===== config.mk =====
export PLATFORM = ihp-sg13g2
export DESIGN_NAME = mem_port_arbiter
export DESIGN_NICKNAME = d
export VERILOG_FILES = /design/src/rtl/mem_port_arbiter.sv
export SDC_FILE = /design/constraint.sdc
export NUM_CORES = 1
export LEC_CHECK = 0
export BUFFER_PORTS_ARGS = -buffer_cell sg13g2_buf_4
export CORE_AREA = 20 20 246 249
export CTS_CLUSTER_SIZE = 6
export DETAILED_ROUTE_END_ITERATION = 10
export DIE_AREA = 0 0 266 269
export PLACE_DENSITY = 0.58
export SYNTH_ARGS = -nofsm -noshare
export SYNTH_HDL_FRONTEND = slang
export SYNTH_SLANG_ARGS = --single-unit

===== constraint.sdc =====
create_clock -name clk -period 1.5 [get_ports clk]
set_clock_uncertainty 0.1 [all_clocks]
set_input_delay 0.3 -clock clk [delete_from_list [all_inputs] [get_ports clk]]
set_output_delay 0.3 -clock clk [all_outputs]
set_load 0.05 [all_outputs]

===== src/rtl/mem_port_arbiter.sv =====
// Shares memory port B between SPU single-beat ops and VGA read bursts (round robin + VGA urgency + SPU starvation guard).
// Latency: one decision cycle, then issue; read data steered back MEM_LAT cycles after mem_en.
// Backpressure: requesters hold req until their grant pulse; a VGA burst is never interrupted.
module mem_port_arbiter #(
    parameter int BURST_LEN  = 8,
    parameter int MEM_LAT    = 1,
    parameter int URGENT_MAX = 4
) (
    input  logic         clk,
    input  logic         rst_n,
    input  logic         spu_req,
    input  logic [15:0]  spu_we,
    input  logic [31:0]  spu_addr,
    input  logic [127:0] spu_wdata,
    output logic         spu_gnt,
    output logic         spu_rvalid,
    output logic [127:0] spu_rdata,
    input  logic         vga_req,
    input  logic         vga_urgent,
    input  logic [31:0]  vga_addr,
    output logic         vga_gnt,
    output logic         vga_rvalid,
    output logic [127:0] vga_rdata,
    output logic         vga_done,
    output logic         mem_en,
    output logic [15:0]  mem_we,
    output logic [31:0]  mem_addr,
    output logic [127:0] mem_wdata,
    input  logic [127:0] mem_rdata
);
    localparam int BEAT_W = (BURST_LEN > 1) ? $clog2(BURST_LEN) : 1;
    localparam int URG_W  = (URGENT_MAX > 0) ? $clog2(URGENT_MAX + 1) : 1;
    localparam logic [BEAT_W-1:0] LAST_BEAT = BEAT_W'(BURST_LEN - 1);
    localparam logic [URG_W-1:0]  URG_MAX   = URG_W'(URGENT_MAX);

    typedef enum logic [1:0] {IDLE, SPU, VGA} state_t;

    state_t              state_q, state_d;
    logic                last_vga_q;
    logic [BEAT_W-1:0]   beat_q;
    logic [URG_W-1:0]    urg_cnt_q;
    logic                urg_win_q;
    logic [31:0]         vga_base_q;
    logic                urgent_vga;
    logic                last_beat;
    logic [MEM_LAT-1:0]  tag_rd_q, tag_vga_q, tag_last_q;

    // The starvation guard only bites when SPU is actually waiting.
    assign urgent_vga = vga_req && vga_urgent && !(spu_req && (urg_cnt_q == URG_MAX));
    assign last_beat  = (beat_q == LAST_BEAT);

    always_comb begin
        state_d   = state_q;
        spu_gnt   = 1'b0;
        vga_gnt   = 1'b0;
        mem_en    = 1'b0;
        mem_we    = '0;
        mem_addr  = '0;
        mem_wdata = '0;
        case (state_q)
            IDLE: begin
                if (urgent_vga)              state_d = VGA;
                else if (spu_req && vga_req) state_d = last_vga_q ? SPU : VGA;
                else if (spu_req)            state_d = SPU;
                else if (vga_req)            state_d = VGA;
            end
            SPU: begin
                mem_en    = 1'b1;
                mem_we    = spu_we;
                mem_addr  = spu_addr;
                mem_wdata = spu_wdata;
                spu_gnt   = 1'b1;
                state_d   = IDLE;
            end
            VGA: begin
                mem_en   = 1'b1;
                mem_addr = vga_base_q + {{(28 - BEAT_W){1'b0}}, beat_q, 4'b0000};
                vga_gnt  = (beat_q == '0);
                if (last_beat) state_d = IDLE;
            end
            default: state_d = IDLE;
        endcase
    end

    always_ff @(posedge clk or negedge rst_n) begin
        if (!rst_n) begin
            state_q    <= IDLE;
            last_vga_q <= 1'b1;
            beat_q     <= '0;
            urg_cnt_q  <= '0;
            urg_win_q  <= 1'b0;
            vga_base_q <= '0;
        end else begin
            state_q <= state_d;
            case (state_q)
                IDLE: begin
                    if (state_d == VGA) begin
                        vga_base_q <= vga_addr;
                        beat_q     <= '0;
                        urg_win_q  <= urgent_vga && spu_req;
                    end
                end
                SPU: begin
                    last_vga_q <= 1'b0;
                    urg_cnt_q  <= '0;
                end
                VGA: begin
                    beat_q <= beat_q + BEAT_W'(1);
                    if (last_beat) begin
                        last_vga_q <= 1'b1;
                        if (!urg_win_q)                urg_cnt_q <= '0;
                        else if (urg_cnt_q != URG_MAX) urg_cnt_q <= urg_cnt_q + URG_W'(1);
                    end
                end
                default: ;
            endcase
        end
    end

    // Return tags travel alongside the memory's read latency.
    always_ff @(posedge clk or negedge rst_n) begin
        if (!rst_n) begin
            tag_rd_q   <= '0;
            tag_vga_q  <= '0;
            tag_last_q <= '0;
        end else begin
            tag_rd_q[0]   <= mem_en && (mem_we == 16'h0000);
            tag_vga_q[0]  <= (state_q == VGA);
            tag_last_q[0] <= (state_q == VGA) && last_beat;
            for (int i = 1; i < MEM_LAT; i++) begin
                tag_rd_q[i]   <= tag_rd_q[i-1];
                tag_vga_q[i]  <= tag_vga_q[i-1];
                tag_last_q[i] <= tag_last_q[i-1];
            end
        end
    end

    assign spu_rvalid = tag_rd_q[MEM_LAT-1] && !tag_vga_q[MEM_LAT-1];
    assign vga_rvalid = tag_rd_q[MEM_LAT-1] && tag_vga_q[MEM_LAT-1];
    assign vga_done   = vga_rvalid && tag_last_q[MEM_LAT-1];
    assign spu_rdata  = mem_rdata;
    assign vga_rdata  = mem_rdata;
endmodule


**Yosys cells after proc, flatten, opt, wreduce, memory -nomap -nowiden**

Index checks and enable logic that the tools add are counted.

- Multiplexer cells: 21
- Reductions and logical operators: 22
- $add $sub $neg: 3
- Equality and inequality tests: 9

Operator list:

| operator | count |
|---|---|
| $mux W128 | 1 |
| $pmux W32 S2 | 1 |
| $add A32 B7 Y32 | 1 |
| $logic_not A16 Y1 | 1 |
| $mux W16 | 1 |
| $mux W2 | 6 |
| $mux W3 | 4 |
| $pmux W3 S2 | 2 |
| $logic_and A1 B1 Y1 | 10 |
| $add A3 B1 Y3 const B | 2 |
| $eq A3 B3 Y1 const B | 2 |
| $ne A3 B3 Y1 const B | 2 |
| $reduce_and A2 Y1 | 3 |
| $eq A2 B2 Y1 const B | 2 |
| $mux W1 | 4 |
| $ne A2 B2 Y1 const B | 2 |
| $pmux W2 S2 | 1 |
| $reduce_bool A2 Y1 | 2 |
| $logic_not A3 Y1 | 1 |
| $reduce_and A3 Y1 | 1 |
| $eq A2 B1 Y1 const B | 1 |
| $logic_not A1 Y1 | 2 |
| $logic_not A2 Y1 | 1 |
| $pmux W1 S2 | 1 |
| $reduce_or A2 Y1 | 1 |

- Bits in registers: 45
- Logic and storage cells: 64
- Output and inout bits: 438
- Input bits: 341

**Logic depth before layout (Yosys ltp)**

- Word-level depth: 9
- Gate-level depth with buffers: 9
- Depth with buffers taken out: 7

**Worst setup path before layout**

OpenSTA, ideal clock, no wires.

- Path type: reg2out
- From: register vga_base_q[12]
- To: output port mem_addr[29]
- Data required time: 1.100 ns
- Buffers on the path: 1
- Slack: -0.330 ns
- Stages on the path, launching flop included: 7
- Arrival time: 1.430 ns
- Path through: dfrbpq_1 > nand4_1 > nor4_2 > buf_8 > nand4_1 > xor2_1 > o21ai_1

- Longest elaborated chain between the ends: 2

Ends and longest elaborated chain:

| what | line | text |
|---|---|---|
| from (decl) | 43 | `logic [31:0] vga_base_q;` |
| from (signal assigned) | 98 | `vga_base_q <= vga_addr;` |
| $add A32 B7 Y32 | 77 | `mem_addr = vga_base_q + {{(28 - BEAT_W){1'b0}}, beat_q, 4'b0000};` |
| $pmux W32 S2 | 60 | `case (state_q)` |
| to (decl) | 27 | `output logic [31:0] mem_addr,` |

No other way between the ends.

**Worst setup path in the final report**

- From: register vga_base_q[9]
- To: output port mem_addr[18]

The elaborated chain is that of the path after synthesis.

==> run_results.csv <==
group,metric,value,unit
run_status,status,"finished with violations",
run_status,violations,"setup timing",
clock_network,cts.reportedPaths.clkPinSlew,0.03,ns
sta,max_slew_margin,0.9006,
placement,numPortBuffers,394,
die,die_h,269,µm
logic_synthesis,ys_seq_area_frac,0.2637,
cells_and_area,syn2layout_area_growth,86.46,%
logic_synthesis,synth-seq-cells,45,
clock_network,postCtsHoldBufs,0,
setup_path,end_kind,"primary output",
placement,dp_slack,-0.1617,ns
cells_and_area,drive_above_1_share,0.5195,
die,die_w,266,µm
clock_network,cts_made_buffers,9,
die,rows,59,
grt,grt_max_degree,9,
power,peakVddDrop,17.97,mV
sta,setup_slack,-0.3315,ns
clock_network,clockBufferDepth,2,
die,dieArea,71550,µm²
logic_synthesis,synth_top_area_cell,"dfrbpq_1",
logic_synthesis,yosysWarnings,1,
setup_path,timing.rr.start,"urg_cnt_q[1]",
placement,dpl_cell_area,12850,µm²
placement,gp_congestion,0.5849,
die,start_util,0.1662,
sta,finalCritPeriodShare,1.221,
setup_path,path_class,"flip-flop to primary output",
power,power,9.874,mW
clock_network,clock_latency,0.17,ns
logic_synthesis,synth_fp_nets,1068,
clock_network,clock-sinks,45,
die,num_tap_cells,0,
sta,setup_viol,34,
drt,num_vias,5540,
setup_path,reg2regPathDepth,7,
logic_synthesis,avgSynthCellArea,11.50,µm²
logic_synthesis,synth_top_area_frac,0.2637,
flow_run,cap_viol_max_count,0,
drt,wl,44970,µm
setup_path,r2r_end,"vga_base_q[18]",
setup_path,cp_max_fo,4,
worst_hold_path,holdCritPathClass,"flip-flop to flip-flop",
drt,firstDrtPassIters,4,
die,design.core.area,50310,µm²
sta,fmax,546.0,MHz
logic_synthesis,ys.flop_type,"dfrbpq_1",
setup_path,rrSetupSlack,0.10,ns
setup_path,crit_path_start_kind,"flip-flop",
grt,grt_pass1_vias,5796,
placement,place_hpwl,38400,µm
setup_path,cp.arrival,1.43,ns
drt,routed_via_density,5.676,
logic_synthesis,synth_area_leaders,"dfrbpq_1, buf_1, and2_1",
drt,drcViolationCount,0,
drt,wl_per_cell,46.07,µm
grt,grt_usage,0.07324,
power,p_leak,2390,nW
sta,tightest_slew,0.2493,ns
setup_path,worstPathRequired,1.10,ns
sta,rsz0062_at_grt,"true",
grt,antenna_found_initial,0,
logic_synthesis,synth_cell_type_count,30,
clock_network,root_buffer,"buf_8",
die,io_pins,779,
logic_synthesis,syn_inst,727,
cells_and_area,design_area,15590,µm²
sta,hold_viol,0,
cells_and_area,final_nets,1312,
setup_path,crit_start,"vga_base_q[9]",
grt,grt_pass1_wl,55380,µm
clock_network,cts_tree,"done",
sta,drv_fanout,0,
logic_synthesis,synth_most_common_cell,"buf_1",
clock_network,htreeDepth,3,
cells_and_area,antenna_cells,0,
grt,gr-total-overflow,0,
logic_synthesis,synthTopCellsByCount,"buf_1, and2_1, dfrbpq_1",
logic_synthesis,syn_area,8361,µm²
drt,drtAntennaViolNets,0,
setup_path,setup.worst_path.end,"mem_addr[18]",
sta,drv_slew,0,
power,cellPowerDensity,633.4,nW/µm²
drt,dr.first_iter.drc_count,285,
sta,fin_crit,1.832,ns
==> sequential cells by signal, indices dropped and copies added, names as in the netlist <==
name,cells
beat_q,3
last_vga_q,1
state_q,2
tag_last_q,1
tag_rd_q,1
tag_vga_q,1
urg_cnt_q,3
urg_win_q,1
vga_base_q,32
==> cells by family after synthesis <==
family	Yosys count	share of synthesized area
AO/OA/AOI/OAI	53	0.06073
XOR/XNOR	27	0.04688
AND/OR/NAND/NOR	258	0.2815
flip-flops	45	0.2637
buffers and inverters	311	0.2754
multiplexers	33	0.07183
==> metrics by stage <==
| stage | instances | setup TNS (ns) | hold slack, ns | util |
|---|---|---|---|---|
| floorplan | 727 | -4.260 | 0.1777 | - |
| global placement | 932 | -2.410 | 0.1912 | 0.2552 |
| detailed placement | 933 | -2.656 | 0.2040 | 0.2554 |
| CTS | 955 | -24.30 | 0.1962 | 0.2623 |
| global route | 976 | -15.68 | 0.1933 | 0.3098 |
| finish | 976 | -6.695 | 0.2110 | 0.3098 |
==> cells in the final DEF, fill, tap and decap left out, drive strengths merged <==
master,netlist,layout
a22oi,9,9
o21ai,39,39
mux2,33,33
nor2b,3,3
or4,3,3
buf,297,543
a21o,3,3
and3,2,2
nor3,4,4
nand2b,4,4
or2,2,2
xnor2,5,5
dfrbpq,45,45
nor2,7,7
nand2,40,40
and4,4,4
inv,14,17
nor4,5,5
xor2,22,22
nand4,15,15
nand3b,1,1
nand3,13,13
and2,155,155
a21oi,2,2
==> routing by layer <==
layer	part of all wire	track usage	vias to the layer above	wire [µm]
Metal3	0.47	0.1257	193	21070
Metal2	0.48	0.1537	2722	21580
Metal5	0.0080	0.001998	-	358
Metal4	0.044	0.01484	31	1960
Metal1	-	-	2594	-
==> report_power, final <==
| part | internal, mW | switching, mW |
|---|---|---|
| logic | 3.15 | 3.31 |
| clock network | 0.477 | 0.324 |
| registers | 2.40 | 0.210 |
==> final cells by class <==
type | count | area (µm²)
clock buffer | 13 | 241.3
inverter | 14 | 76.20
timing repair buffer | 530 | 9123
sequential | 45 | 2221
clock inverter | 3 | 16.33
fill | 3294 | 34720
multi-input combinational | 371 | 3912
==> worst max-delay path: stages, from the launching register on <==
cell and delay [ns]:
dfrbpq_2 0.18, nand4_1 0.15, nor4_2 0.18, buf_2 0.14, buf_2 0.10, nand3_1 0.10, xor2_1 0.12, o21ai_1 0.12
buf_4 0.16
==> timing repair <==
item | in CTS | in global routing
setup endpoints to repair | 171 | 194
gates resized for setup | 8 | 253
setup buffers | 7 | 23
pin swaps | 17 | 127
endpoints found under the hold margin | 0 | 0
==> worst min-delay path by stage <==
stage,startpoint,end,slack (ns),cells after the start
2_1_floorplan,urg_cnt_q[2],urg_cnt_q[2],0.18,2
3_3_place_gp,urg_cnt_q[2],urg_cnt_q[2],0.19,2
3_5_place_dp,last_vga_q,last_vga_q,0.20,1
4_1_cts,vga_addr[11],vga_base_q[11],0.20,2
5_1_grt,vga_addr[26],vga_base_q[26],0.19,2
6_report,last_vga_q,last_vga_q,0.21,1
Note: power is estimated with default switching activity, not from simulation.
